## src/rtl/mips_run_monitor.sv

```systemverilog
// mips_run_monitor: cycle/instruction/store counters with a sticky PASS/FAIL/TIMEOUT verdict; STORE_LOG_EN adds a circular store log
module mips_run_monitor #(
    parameter int          CNT_W        = 16,
    parameter int          LIMIT        = 200,
    parameter logic [31:0] PASS_ADDR    = 32'd84,
    parameter logic [31:0] PASS_DATA    = 32'd7,
    parameter logic [31:0] ALLOW_ADDR   = 32'd80,
    parameter logic [31:0] REPEAT_INSTR = 32'h00000020,
    parameter int          LOG_DEPTH    = 4
) (
    input  logic                         clk,
    input  logic                         reset,
    input  logic [31:0]                  instr,
    input  logic                         memwrite,
    input  logic [31:0]                  dataadr,
    input  logic [31:0]                  writedata,
    input  logic [$clog2(LOG_DEPTH)-1:0] log_idx,
    output logic                         done,
    output logic                         pass,
    output logic [1:0]                   status,
    output logic [CNT_W-1:0]             cyc_cnt,
    output logic [CNT_W-1:0]             instr_cnt,
    output logic [CNT_W-1:0]             store_cnt,
    output logic [31:0]                  fail_addr,
    output logic [31:0]                  fail_data,
    output logic [31:0]                  log_addr,
    output logic [31:0]                  log_data,
    output logic [$clog2(LOG_DEPTH):0]   log_cnt
);
    localparam int LW = $clog2(LOG_DEPTH);

    typedef enum logic [1:0] {RUN = 2'b00, PASS = 2'b01, FAIL = 2'b10, TIMEOUT = 2'b11} state_t;

    state_t            state_q, state_d;
    logic [CNT_W-1:0]  cyc_q, cyc_d, icnt_q, icnt_d, scnt_q, scnt_d;
    logic [31:0]       last_instr_q, last_instr_d, fail_addr_q, fail_addr_d, fail_data_q, fail_data_d;

    function automatic logic [CNT_W-1:0] sat_inc(input logic [CNT_W-1:0] v);
        return &v ? v : v + 1'b1;
    endfunction

    // Next-state and counter updates; everything holds once a verdict is reached
    always_comb begin
        state_d      = state_q;
        cyc_d        = cyc_q;
        icnt_d       = icnt_q;
        scnt_d       = scnt_q;
        last_instr_d = last_instr_q;
        fail_addr_d  = fail_addr_q;
        fail_data_d  = fail_data_q;
        if (state_q == RUN) begin
            cyc_d        = sat_inc(cyc_q);
            icnt_d       = (instr == REPEAT_INSTR || instr != last_instr_q) ? sat_inc(icnt_q) : icnt_q;
            last_instr_d = instr;
            if (memwrite) begin
                scnt_d = sat_inc(scnt_q);
                if (dataadr == PASS_ADDR && writedata == PASS_DATA) begin
                    state_d = PASS;
                end else if (dataadr != ALLOW_ADDR) begin
                    state_d     = FAIL;
                    fail_addr_d = dataadr;
                    fail_data_d = writedata;
                end
            end
            if (state_d == RUN && cyc_d == CNT_W'(LIMIT))
                state_d = TIMEOUT;
        end
    end

    // Verdict and counter registers
    always_ff @(posedge clk or posedge reset) begin
        if (reset) begin
            state_q      <= RUN;
            cyc_q        <= '0;
            icnt_q       <= '0;
            scnt_q       <= '0;
            last_instr_q <= '0;
            fail_addr_q  <= '0;
            fail_data_q  <= '0;
        end else begin
            state_q      <= state_d;
            cyc_q        <= cyc_d;
            icnt_q       <= icnt_d;
            scnt_q       <= scnt_d;
            last_instr_q <= last_instr_d;
            fail_addr_q  <= fail_addr_d;
            fail_data_q  <= fail_data_d;
        end
    end

    assign status    = state_q;
    assign done      = state_q != RUN;
    assign pass      = state_q == PASS;
    assign cyc_cnt   = cyc_q;
    assign instr_cnt = icnt_q;
    assign store_cnt = scnt_q;
    assign fail_addr = fail_addr_q;
    assign fail_data = fail_data_q;

`ifdef STORE_LOG_EN
    logic [LOG_DEPTH-1:0][31:0] la_q, la_d, ld_q, ld_d;
    logic [LW-1:0]              wp_q, wp_d, rd_ptr;
    logic [LW:0]                lc_q, lc_d;

    // Append every RUN-state store, including the terminating one
    always_comb begin
        la_d = la_q;
        ld_d = ld_q;
        wp_d = wp_q;
        lc_d = lc_q;
        if (state_q == RUN && memwrite) begin
            la_d[wp_q] = dataadr;
            ld_d[wp_q] = writedata;
            wp_d       = wp_q + 1'b1;
            lc_d       = (lc_q == (LW+1)'(LOG_DEPTH)) ? lc_q : lc_q + 1'b1;
        end
    end

    // Log storage registers
    always_ff @(posedge clk or posedge reset) begin
        if (reset) begin
            la_q <= '0;
            ld_q <= '0;
            wp_q <= '0;
            lc_q <= '0;
        end else begin
            la_q <= la_d;
            ld_q <= ld_d;
            wp_q <= wp_d;
            lc_q <= lc_d;
        end
    end

    assign rd_ptr   = wp_q - 1'b1 - log_idx;
    assign log_addr = ({1'b0, log_idx} < lc_q) ? la_q[rd_ptr] : '0;
    assign log_data = ({1'b0, log_idx} < lc_q) ? ld_q[rd_ptr] : '0;
    assign log_cnt  = lc_q;
`else
    logic unused_log_idx;
    assign unused_log_idx = ^log_idx;
    assign log_addr = '0;
    assign log_data = '0;
    assign log_cnt  = '0;
`endif
endmodule

```

## config.mk

```make
export PLATFORM = asap7
export DESIGN_NAME = mips_run_monitor
export DESIGN_NICKNAME = d
export VERILOG_FILES = /design/src/rtl/mips_run_monitor.sv
export SDC_FILE = /design/constraint.sdc
export NUM_CORES = 1
export LEC_CHECK = 0
export BUFFER_PORTS_ARGS = -buffer_cell BUFx2_ASAP7_75t_R
export CAP_MARGIN = 20
export CORE_UTILIZATION = 40
export CORNER = WC
export CTS_CLUSTER_SIZE = 40
export DETAILED_ROUTE_END_ITERATION = 10
export GPL_TIMING_DRIVEN = 0
export PLACE_DENSITY = 0.68
export SYNTH_ARGS = -nofsm -noshare
export SYNTH_HDL_FRONTEND = slang
export SYNTH_SLANG_ARGS = --single-unit
```

## constraint.sdc

```tcl
# times in ps, capacitances in fF
create_clock -name clk -period 1200 [get_ports clk]
set_input_delay 120 -clock clk [delete_from_list [all_inputs] [get_ports clk]]
set_output_delay 120 -clock clk [all_outputs]
set_load 5 [all_outputs]
```

# After elaboration in Yosys (flattened, before gate mapping)
# Index checks and enable logic that the tools add are counted.
# word_totals
ff_bits	146
input_bits	101
wordCells	38
# op_classes
n_mux	6
n_reduce_logical	12
add_sub_neg	3
n_bitwise	3
eq_ne	7
# op_table
op	count
adder 16 x 1 -> 16 bit (second input constant)	3
AND reduction 16 bit	3
equality test 32 x 3 -> 1 bit (second input constant)	1
equality test 32 x 6 -> 1 bit (second input constant)	1
equality test 32 x 7 -> 1 bit (second input constant)	1
!= test 32 bit	1
!= test 32 x 7 -> 1 bit (second input constant)	1
equality test 16 x 8 -> 1 bit (second input constant)	1
2-to-1 mux 16 bit	1
2-to-1 mux 2 bit	5
AND reduction 3 bit	2
zero test 2 bit	2
AND reduction 4 bit	1
inverter 1 bit	3
equality test 2 x 1 -> 1 bit (second input constant)	1
logical AND 1 bit	2
nonzero test 2 bit	1
logical OR 1 bit	1

# Longest topological paths before layout
# Gate-level depths: netlist of the first run.
# logic_depth
word_depth	8
depth_mapped	9
ltp_nobuf	7

# Worst setup path after synthesis of the first run
# No wires, ideal clock.
# synth_path
path_kind	register -> register
start	register cyc_q[1], in the netlist cyc_cnt[1]
end	register state_q[0], in the netlist status[0]
synth_period_minus_slack_ps	567.0
stages_incl_launch_ff	9
slack_ps	633.0
setup_ps	34.0
path_buffers	1
required_time_ps	1166.0
t_arrival_ps	532.9
path_cell_list	DFFASRHQNx1 -> OR5x1 -> BUFx3 -> OR5x1 -> XNOR2x2 -> AND5x1 -> AND5x1 -> OR2x2 -> AO21x2
# synth_via
elab_chain_cells	5
word_cells_on_any_way	6
cone_classes	add/sub (1); eq/ne (1); mux (2); reduce/logical (2)
# synth_rtl
item	line	source
start: declaration	35	logic [CNT_W-1:0] cyc_q, cyc_d, icnt_q, icnt_d, scnt_q, scnt_d;
start signal: assignment	82	cyc_q <= cyc_d;
adder 16 x 1 -> 16 bit or AND reduction 16 bit (tied branches)	39	return &v ? v : v + 1'b1;
2-to-1 mux 16 bit (*)	39	
equality test 16 x 8 -> 1 bit (*)	65	if (state_d == RUN && cyc_d == CNT_W'(LIMIT))
logical AND 1 bit (*)	65	
2-to-1 mux 2 bit (*)	65	
end signal: assignment	81	state_q <= state_d;
end: declaration	34	state_t state_q, state_d;
# Mark *: on every way between the ends. The rest lies on a longest branch, timed or not.
# A chain may end at the register's enable or synchronous reset.

# Final worst setup path of the first run
# layout_path
start	register state_q[0], in the netlist status[0]
end	output done
# layout_via
elab_chain_cells	1
# layout_rtl
item	line	source
nonzero test 2 bit	92	assign done = state_q != RUN;
end: declaration	18	output logic done,
# Every way passes these cells.

==> metrics.csv, run 1 <==
stage;metric;value;unit
routing;DRC;0;
critical_path;crit path DAT;519;ps
synth;cells taking the most area after synthesis;DFFASRHQNx1 (49%), OA21x2 (10%), NAND2x1 (7.9%);
synth;Most used DFF post-synth;DFFASRHQNx1;
synth;largest family of logic cells by synthesized area;simple AND/OR/NAND/NOR gates;
synth;adder-cell share of the synthesized area;0;
clock_network;CTS tree;built;
synth;XOR/XNOR Fraction of Synth Area;0.0787;
cells_and_area;storage element area;55.3;sq um
critical_path;WP data required;1080;ps
clock_network;Sink Count;146;
clock_network;setup bufs post-CTS;0;
floorplanning;row cnt;62;
routing;wire per inst;1.91;um
timing;Final Skew;10.4;ps
clock_network;CTS clock-pin slew for the worst setup and hold paths;23;ps
timing;Slew headroom;0.561;
synth;count leader, synth;DFFASRHQNx1;
synth;post-synthesis simple-gate area fraction;0.191;
floorplanning;IO Pins;284;
routing;Vias;8383;
clock_network;CTS H-tree lvls;4;
routing;Pre-antenna DRT Iters;4;
timing;TNS Setup;0;ps
timing;fin crit period;639;ps
clock_network;Post-CTS Resized;0;
cells_and_area;area of the multi-input gates;45.2;sq um
timing;Max Fclk;1560;MHz
global_route;GRT Total Usage;0.0898;
timing;Final Slew Violations;0;
cells_and_area;FILL cells;1547;
routing;Via density;6.09;
routing;ANT nets after route;0;
critical_path;endpoint class of the critical path;primary output;
global_route;first-pass GRT wire length;4.09;mm
routing;Iteration-0 DRC Markers;193;
flow_run;max_cap viols;0;
global_route;number of global-route vias before repair;7984;
synth;FFs w/ async S/R, synth;1.00;
critical_path;CP Launch Type;flip-flop;
power_and_ir_drop;Lkg Pwr;1540;nW
synth;post-synth cell types;33;
synth;Syn Area/Cell;0.143;sq um
synth;Syn. warnings;1;
place;routability cong.;0.569;
clock_network;Clock Latency Late Sink;127;ps
clock_network;Clock Tree Buf Depth;2;
synth;Netlist Area Pre-Place;113;sq um
place;dpl cell area;143;sq um
floorplanning;Die Area;354;sq um
global_route;largest net degree at the start of global routing;41;
critical_path;CP Max Fanout;10;
timing;Final period util;0.533;
cells_and_area;Final nets;1342;
power_and_ir_drop;Power Density;1850;nW/um^2
synth;Seq/Total Area, Yosys;0.489;
timing;Slew @ Worst Pin;140;ps
synth;Yosys top cell area share;0.489;
clock_network;clk root buf;BUFx4;
run_status;status;finished clean;
place;Detail Placement HPWL;2.10;mm
synth;Synth area leader;DFFASRHQNx1;
cells_and_area;Layout Area Growth over Synthesis;30.5;%
global_route;grt total ovfl;0;
timing;final hold vios;0;
synth;post-synthesis compound-gate area fraction;0.130;
timing;endpoints failing setup;0;
floorplanning;Die Span Y;18.8;um
timing;RSZ-0062 raised after global routing;no;
floorplanning;Core Box Area;281;sq um
floorplanning;Initial Utilization;0.403;
power_and_ir_drop;peak supply drop;954;uV
place;I/O Buffers;214;
cells_and_area;Post-Layout Inst Area;148;sq um
routing;DRT Wirelength;2.63;mm
clock_network;Num CTS Buffers;17;
hold_path;Hold Path Class;in -> async;
clock_network;CTS Hold Bufs;0;
cells_and_area;share of post-route cells with drive strength above 1;0.426;
synth;synth cell count leaders;DFFASRHQNx1 (146), INVx1 (127), OA21x2 (111);
cells_and_area;number of diodes;0;
floorplanning;Die W;18.8;um
synth;Synth Register Bits;146;
critical_path;WS Path Type;reg -> out;
synth;Syn Inst Count;794;
-- layout by cell type, fill, tap and decap left out, types with 3 or more instances in the layout --
cell,synthesis,routed
AND2x2,11,11
AND3x1,4,4
AND4x1,11,11
AND5x1,3,3
AO21x1,8,8
AOI21x1,6,6
AOI22x1,4,4
BUFx10,0,19
BUFx16f,0,3
BUFx2,91,305
BUFx3,3,3
DFFASRHQNx1,146,146
INVx1,127,126
INVx3,0,3
INVx4,0,5
NAND2x1,102,102
NOR2x1,10,10
OA21x2,111,111
OAI21x1,8,8
OR2x2,10,10
OR3x1,19,19
OR4x1,35,35
OR5x1,16,16
TIEHIx1,1,146
TIELOx1,1,67
XNOR2x1,6,6
XNOR2x2,17,17
XOR2x2,32,32
-- layout make-up --
| type | instances | share of cell area |
|---|---|---|
| clock inverter | 10 | 0.00602 |
| multi-input combinational | 424 | 0.306 |
| inverter | 127 | 0.0379 |
| tie | 213 | 0.0631 |
| timing repair buffer | 217 | 0.112 |
| buffer | 95 | 0.0477 |
| tap | 124 | 0.0245 |
| sequential | 146 | 0.375 |
| clock buffer | 21 | 0.0281 |
-- flip-flops by register name (all words and copies together), names as in the netlist --
| register | flops |
|---|---|
| cyc_cnt | 16 |
| fail_addr | 32 |
| fail_data | 32 |
| instr_cnt | 16 |
| last_instr_q | 32 |
| status | 2 |
| store_cnt | 16 |
-- worst max-delay path, stage by stage (launching register included) --
cell	delay, ps
DFFASRHQNx1	114
AND2x2	59
INVx1	33
BUFx2	59
BUFx2	69
BUFx2	59
-- report_power, final --
part	leakage [nW]	switching, mW	internal (mW)
combinational	1070	0.0332	0.0273
clock	100	0.0459	0.0597
sequential	373	0.00656	0.0995
total	1540	0.0857	0.186
-- per-layer routing --
| layer | vias to the layer above | GRT usage | routed length, um |
|---|---|---|---|
| M5 | 0 | 0.0505 | 215 |
| M1 | 3170 | - | - |
| M3 | 523 | 0.173 | 1250 |
| M2 | 4469 | 0.194 | 974 |
| M4 | 221 | 0.0269 | 193 |
| M6 | 0 | 0 | 0 |
| M7 | - | 0 | 0 |
-- path summary, 6_finish.rpt --
path                       cells past startpoint             to          start  slack [ps]
hold reg to reg                                1  instr_cnt[15]  instr_cnt[15]          86
min in group clk                               2  fail_addr[23]    dataadr[23]          30
hold / removal                                 2   instr_cnt[5]          reset          26
max in group asynchronous                      4  fail_data[16]          reset         997
setup reg to reg                               8      status[0]     cyc_cnt[1]         594
setup / recovery                               5           done      status[0]         561
-- cell families (layout without fill, tap and decap cells) --
kind of cell    count (synthesis)  in the layout
compound gates                140            140
xor+xnor                       55             55
buf+inv                       222            470
flops                         146            146
other cells                     2            213
simple gates                  229            229
-- through the flow --
stage                     power (mW)  setup slack (ps)   util  instances  hold WS (ps)
after global placement         0.170               141  0.504       1343          86.2
final                          0.274               561  0.526       1377          26.0
after floorplan                0.154               383      -       1005          82.1
after detailed placement       0.170               569  0.508       1346          86.1
after CTS                      0.275               553  0.526       1377          25.8
after global routing           0.282               539  0.526       1377          20.2
Power figures use the tool's default switching activity.
==> run 2: changes to the inputs <==
==> constraint.sdc (replaced) <==
# times in ps, capacitances in fF
create_clock -name clk -period 665 [get_ports clk]
set_input_delay 66.5 -clock clk [delete_from_list [all_inputs] [get_ports clk]]
set_output_delay 66.5 -clock clk [all_outputs]
set_load 5 [all_outputs]
==> run 2 against run 1 <==
  * Critical path depth increased by 3
  * Sequential cell count unchanged
  * Clock skew decreased by 1.2 ps
  * Largest power group unchanged
  * Die area unchanged
  * Core utilization increased by 4.1 points
  * Count of clock-buffer cells in the layout increased by 2
  * Critical endpoint is now status[0]
  * Combinational power increased by 100%
  * Sequential share of layout area decreased by 2.7 points
  * Global-route usage increased by 0.32 points
==> metrics.csv, run 2 (synthesized netlist as in run 1, its figures left out) <==
stage;metric;value;unit;change
power_and_ir_drop;Power Density;3150;nW/um^2;+70%
routing;wire per inst;1.84;um;-3.5%
power_and_ir_drop;Gate power share;0.247;;+0.022
timing;endpoints failing setup;0;;unchanged
cells_and_area;Post-Layout Inst Area;159;sq um;+7.9%
clock_network;CTS tree;built;;
routing;DRT Wirelength;2.83;mm;+7.7%
critical_path;WS Path Type;reg -> reg;;
cells_and_area;most frequent cells in the layout;BUFx2 (467), DFFASRHQNx1 (146), TIEHIx1 (146);;
critical_path;FF-to-FF Start;cyc_cnt[1];;
routing;Iteration-0 DRC Markers;148;;-23%
routing;DR top layer;M5;;
routing;Pre-antenna DRT Iters;4;;unchanged
critical_path;CP Max Fanout;9;;-1
power_and_ir_drop;Sw Pwr;155;uW;+81%
timing;RSZ-0062 raised after global routing;no;;
clock_network;Sink Count;146;;unchanged
critical_path;crit path DAT;688;ps;+169 ps
critical_path;R2R cell count;8;;unchanged
floorplanning;Initial Utilization;0.403;;unchanged
critical_path;CP Launch Type;flip-flop;;
routing;ANT nets after route;0;;unchanged
power_and_ir_drop;peak supply drop;1360;uV;+43%
timing;Final period util;0.899;;
timing;Slew @ Worst Pin;94.2;ps;-46.1 ps
floorplanning;IO Pins;284;;unchanged
place;I/O Buffers;214;;unchanged
global_route;first-pass GRT wire length;4.26;mm;+4.2%
cells_and_area;number of diodes;0;;unchanged
place;routability cong.;0.546;;-4.0%
clock_network;Clock Tree Buf Depth;2;;unchanged
timing;fin crit period;598;ps;
timing;Final Skew;9.16;ps;-1.22 ps
critical_path;crit path from;cyc_cnt[1];;
hold_path;Hold Path Class;in -> reg;;
place;Detail Placement HPWL;2.09;mm;-0.58%
global_route;number of global-route vias before repair;8639;;+8.2%
cells_and_area;final core occ;0.567;;+0.0414
floorplanning;Die Span Y;18.8;um;unchanged
global_route;largest net degree at the start of global routing;44;;+7.3%
power_and_ir_drop;cell-internal power;345;uW;+85%
routing;Via density;6.04;;-0.80%
clock_network;Num CTS Buffers;17;;unchanged
timing;final hold vios;0;;unchanged
clock_network;clk root buf;BUFx4;;
clock_network;CTS H-tree lvls;4;;unchanged
timing;TNS Setup;0;ps;unchanged
clock_network;setup bufs post-CTS;0;;unchanged
floorplanning;Core Box Area;281;sq um;unchanged
cells_and_area;Layout Area Growth over Synthesis;40.7;%;
routing;Vias;9276;;+11%
routing;wire length on M2;988;um;+1.4%
run_status;status;finished clean;;
critical_path;endpoint class of the critical path;flip-flop;;
flow_run;max_cap viols;0;;unchanged
cells_and_area;most common cell after layout, fill and taps aside;BUFx2;;
floorplanning;Die W;18.8;um;unchanged
power_and_ir_drop;Flop pwr share;0.382;;-0.007
power_and_ir_drop;Lkg Pwr;1690;nW;+9.7%
floorplanning;Die Area;354;sq um;unchanged
critical_path;Worst R2R End;status[0];;
cells_and_area;Final nets;1502;;+12%
timing;Slew headroom;0.705;;+0.144
clock_network;Clock Latency Late Sink;125;ps;-2 ps
floorplanning;row cnt;62;;unchanged
cells_and_area;FILL cells;1465;;-5.3%
routing;M4 WL;224;um;+16%
global_route;grt total ovfl;0;;unchanged
critical_path;r2r setup slk;67;ps;-527 ps
routing;M3 WL post-DR;1.44;mm;+16%
place;Placed Instances;1346;;unchanged
clock_network;CTS clock-pin slew for the worst setup and hold paths;25;ps;+2 ps
critical_path;WP data required;755;ps;-325 ps
cells_and_area;area of the multi-input gates;45.2;sq um;unchanged
cells_and_area;Final Non-Filler Cells;1536;;+12%
cells_and_area;share of post-route cells with drive strength above 1;0.491;;+0.0646
routing;DRC;0;;unchanged
power_and_ir_drop;Net Sw Frac;0.309;;-0.00405
place;dpl cell area;143;sq um;+0.10%
timing;Max Fclk;1670;MHz;
power_and_ir_drop;Final Power;502;uW;+83%
timing;Final Slew Violations;0;;unchanged
cells_and_area;storage element area;55.3;sq um;unchanged
global_route;GRT Total Usage;0.0930;;+0.00320
power_and_ir_drop;power share of the clock group;0.370;;-0.016
critical_path;Critical Path Sink;status[0];;
## run 2: cell types whose count changed in the layout (fill, tap and decap cells not counted)
| cell | change |
|---|---|
| BUFx8 | +1 |
| BUFx24 | +1 |
| BUFx2 | +162 |
| INVx4 | -3 |
| BUFx10 | -1 |
| BUFx16f | -1 |
## run 2: how the worst min path moves through the flow
stage,from,to,slack (ps),cells after the start
6_report,memwrite,store_cnt[0],5,3
5_1_grt,dataadr[19],fail_addr[19],0.05,3
4_1_cts,dataadr[12],fail_addr[12],1,3
3_5_place_dp,instr_cnt[15],instr_cnt[15],87,1
3_3_place_gp,instr_cnt[15],instr_cnt[15],86,1
2_1_floorplan,dataadr[0],fail_addr[0],81,1
## run 2: power by group through the flow
| stage | logic, mW | registers (mW) | clock network, mW |
|---|---|---|---|
| after global routing | 0.129 | 0.193 | 0.195 |
| after CTS | 0.118 | 0.192 | 0.189 |
| final | 0.124 | 0.192 | 0.186 |
| after detailed placement | 0.110 | 0.195 | 0 |
| after global placement | 0.108 | 0.196 | 0 |
| after floorplan | 0.0817 | 0.194 | 0 |
## run 2: per-stage QoR
step,hold slack [ps],setup WS [ps]
after CTS,1.17,69.5
after global routing,0.0517,51.2
final,5.21,66.9
after floorplan,81.3,98.0
after detailed placement,86.8,76.9
after global placement,86.3,77.9
## run 2: final cells by class
cell class | instances | area share
Buffer | 95 | 0.0442
Clock buffer | 23 | 0.0268
Tie cell | 213 | 0.0585
Multi-Input combinational cell | 424 | 0.284
Inverter | 127 | 0.0353
Tap cell | 124 | 0.0227
Clock inverter | 7 | 0.00375
Timing Repair Buffer | 377 | 0.178
Sequential cell | 146 | 0.347
## run 2: critical path: stages (launching register included)
cell and delay (ps):
DFFASRHQNx1 116, OR5x1 76, BUFx3 43, OR5x1 92, XNOR2x2 54, AND5x1 56
AND5x1 65, OR2x2 31, AO21x2 28
## run 2: what timing repair did
| item | 4_1_cts | 5_1_grt |
|---|---|---|
| hold buffers | 98 | 62 |
| resized for setup | 0 | 0 |
| endpoints found under the hold margin | 120 | 62 |
## run 2: per-layer routing
metal  vias to the layer above  GRT usage
M7                           -          0
M6                           0          0
M5                           0     0.0417
M4                         213     0.0265
M3                         623      0.193
M2                        4950      0.194
M1                        3490          -
==> run 3: changes to the inputs <==
--- a/config.mk
+++ b/config.mk
@@ -13,6 +13,8 @@
 export DETAILED_ROUTE_END_ITERATION = 10
 export GPL_TIMING_DRIVEN = 0
 export PLACE_DENSITY = 0.68
+export RECOVER_POWER = 100
 export SYNTH_ARGS = -nofsm -noshare
 export SYNTH_HDL_FRONTEND = slang
 export SYNTH_SLANG_ARGS = --single-unit
+export TNS_END_PERCENT = 100
==> run 3 against run 2 <==
  * The flow now finishes with violations (slew limit)
  * Critical path depth is the same
  * Register-to-register slack got worse by 9.6 ps
  * First-iteration DRC count is 2.7% higher
  * Largest power group unchanged
==> metrics.csv, run 3 (synthesized netlist as in run 1, its figures left out) <==
stage;metric;value;unit;change
clock_network;Clock Latency Late Sink;125;ps;about the same
power_and_ir_drop;power share of the clock group;0.371;;about the same
cells_and_area;share of post-route cells with drive strength above 1;0.489;;-0.00212
power_and_ir_drop;Power Density;3160;nW/um^2;+0.37%
floorplanning;Die Area;354;sq um;unchanged
power_and_ir_drop;Flop pwr share;0.384;;+0.002
power_and_ir_drop;cell-internal power;344;uW;-0.30%
timing;Max Fclk;1650;MHz;-1.6%
flow_run;max_cap viols;0;;unchanged
floorplanning;IO Pins;284;;unchanged
routing;Vias;9258;;-0.19%
floorplanning;Die Span Y;18.8;um;unchanged
critical_path;CP Launch Type;flip-flop;;
clock_network;CTS clock-pin slew for the worst setup and hold paths;24;ps;about the same
timing;endpoints failing setup;0;;unchanged
routing;Via density;6.03;;-0.19%
run_status;status;finished, violations left;;
routing;ANT nets after route;0;;unchanged
routing;Pre-antenna DRT Iters;3;;-1
critical_path;R2R cell count;8;;unchanged
routing;M3 WL post-DR;1.44;mm;-0.55%
timing;final hold vios;0;;unchanged
routing;DR top layer;M5;;
power_and_ir_drop;Gate power share;0.245;;-0.002
timing;Final Skew;9.04;ps;-0.123 ps
clock_network;CTS H-tree lvls;4;;unchanged
routing;wire length on M2;985;um;-0.30%
timing;Final period util;0.914;;+0.0144
global_route;grt total ovfl;0;;unchanged
power_and_ir_drop;peak supply drop;1360;uV;about the same
routing;M4 WL;235;um;+4.9%
power_and_ir_drop;Sw Pwr;155;uW;-0.23%
routing;Iteration-0 DRC Markers;152;;+2.7%
floorplanning;Die W;18.8;um;unchanged
hold_path;Hold Path Class;in -> reg;;
cells_and_area;most frequent cells in the layout;BUFx2 (472), DFFASRHQNx1 (146), TIEHIx1 (146);;
power_and_ir_drop;Lkg Pwr;1670;nW;-1.5%
critical_path;WS Path Type;reg -> reg;;
timing;hold slack;6.16;ps;+0.948 ps
timing;fin crit period;608;ps;+9.59 ps
place;routability cong.;0.546;;unchanged
clock_network;Clock Tree Buf Depth;2;;unchanged
power_and_ir_drop;Final Power;500;uW;-0.28%
cells_and_area;most common cell after layout, fill and taps aside;BUFx2;;
cells_and_area;Layout Area Growth over Synthesis;39.8;%;
global_route;largest net degree at the start of global routing;44;;unchanged
place;I/O Buffers;214;;unchanged
clock_network;clk root buf;BUFx4;;
floorplanning;Initial Utilization;0.403;;unchanged
cells_and_area;area of the multi-input gates;45.2;sq um;-0.16%
hold_path;hold path depth;3;;unchanged
cells_and_area;Final nets;1502;;unchanged
global_route;first-pass GRT wire length;4.26;mm;unchanged
run_status;failing checks;slew limit;;
routing;DRC;0;;unchanged
timing;Slew @ Worst Pin;349;ps;+255 ps
critical_path;CP Max Fanout;7;;-2
floorplanning;Core Box Area;281;sq um;unchanged
place;Detail Placement HPWL;2.09;mm;unchanged
routing;wire per inst;1.84;um;+0.11%
critical_path;crit path DAT;698;ps;+10 ps
floorplanning;row cnt;62;;unchanged
timing;Slew headroom;-0.0915;;-0.797
timing;Final Slew Violations;28;;+28
timing;TNS Setup;0;ps;unchanged
cells_and_area;number of diodes;0;;unchanged
global_route;number of global-route vias before repair;8639;;unchanged
clock_network;Num CTS Buffers;17;;unchanged
power_and_ir_drop;Net Sw Frac;0.309;;about the same
global_route;GRT Total Usage;0.0930;;unchanged
routing;DRT Wirelength;2.83;mm;+0.11%
clock_network;Sink Count;146;;unchanged
critical_path;endpoint class of the critical path;flip-flop;;
clock_network;CTS tree;built;;
timing;RSZ-0062 raised after global routing;no;;
cells_and_area;storage element area;55.3;sq um;unchanged
clock_network;Post-CTS Resized;0;;unchanged
cells_and_area;FILL cells;1472;;+0.48%
critical_path;WP data required;755;ps;about the same
[run 3: critical path, stage by stage (launching register included)]
cell         delay (ps)
DFFASRHQNx1         119
OR5x1                86
OR5x1                91
OR4x1                90
NOR2x1               49
OR2x2                44
BUFx6f               29
OR3x2                32
AND2x2               30
[run 3: metal layers]
layer | vias to the layer above | track usage
M1 | 3490 | -
M2 | 4909 | 0.194
M3 | 641 | 0.193
M4 | 218 | 0.0265
M5 | 0 | 0.0417
M6 | 0 | 0
M7 | - | 0
[run 3: final timing paths]
kind / from / to / slack, ps
setup / recovery: instr_cnt[3] / instr_cnt[1] / 57
hold / removal: memwrite / store_cnt[0] / 6
setup reg to reg: instr_cnt[3] / instr_cnt[1] / 57
hold reg to reg: instr_cnt[15] / instr_cnt[15] / 85
max in group asynchronous: reset / fail_data[14] / 294
min in group asynchronous: reset / instr_cnt[4] / 91
[run 3: area by class of cell]
class,count,share of cell area
inverters,127,0.0351
multi-input cells,424,0.285
clock buffers,23,0.0270
well taps,124,0.0228
repair buffers,377,0.174
plain buffers,95,0.0443
flip-flops and latches,146,0.350
clock inverters,7,0.00377
tie cells,213,0.0588
[run 3: what timing repair did]
| item | CTS | global route |
|---|---|---|
| hold buffers | 98 | 62 |
| setup buffers | 0 | 0 |
| endpoints found under the hold margin | 120 | 62 |
[run 3: power groups by stage]
stage          combinational (mW)  sequential (mW)  clock, mW
2_1_floorplan              0.0817            0.194          0
3_3_place_gp                0.108            0.196          0
3_5_place_dp                0.110            0.195          0
4_1_cts                     0.118            0.192      0.189
5_1_grt                     0.128            0.193      0.195
6_report                    0.123            0.192      0.186
[run 3: per-stage QoR]
step,instances,utilization,cell area [sq um],setup WS (ps)
2_1_floorplan,1005,-,123,98.0
3_3_place_gp,1343,0.504,142,77.9
3_5_place_dp,1346,0.508,143,76.9
4_1_cts,1474,0.551,155,69.5
5_1_grt,1536,0.563,158,40.4
6_report,1536,0.563,158,57.3
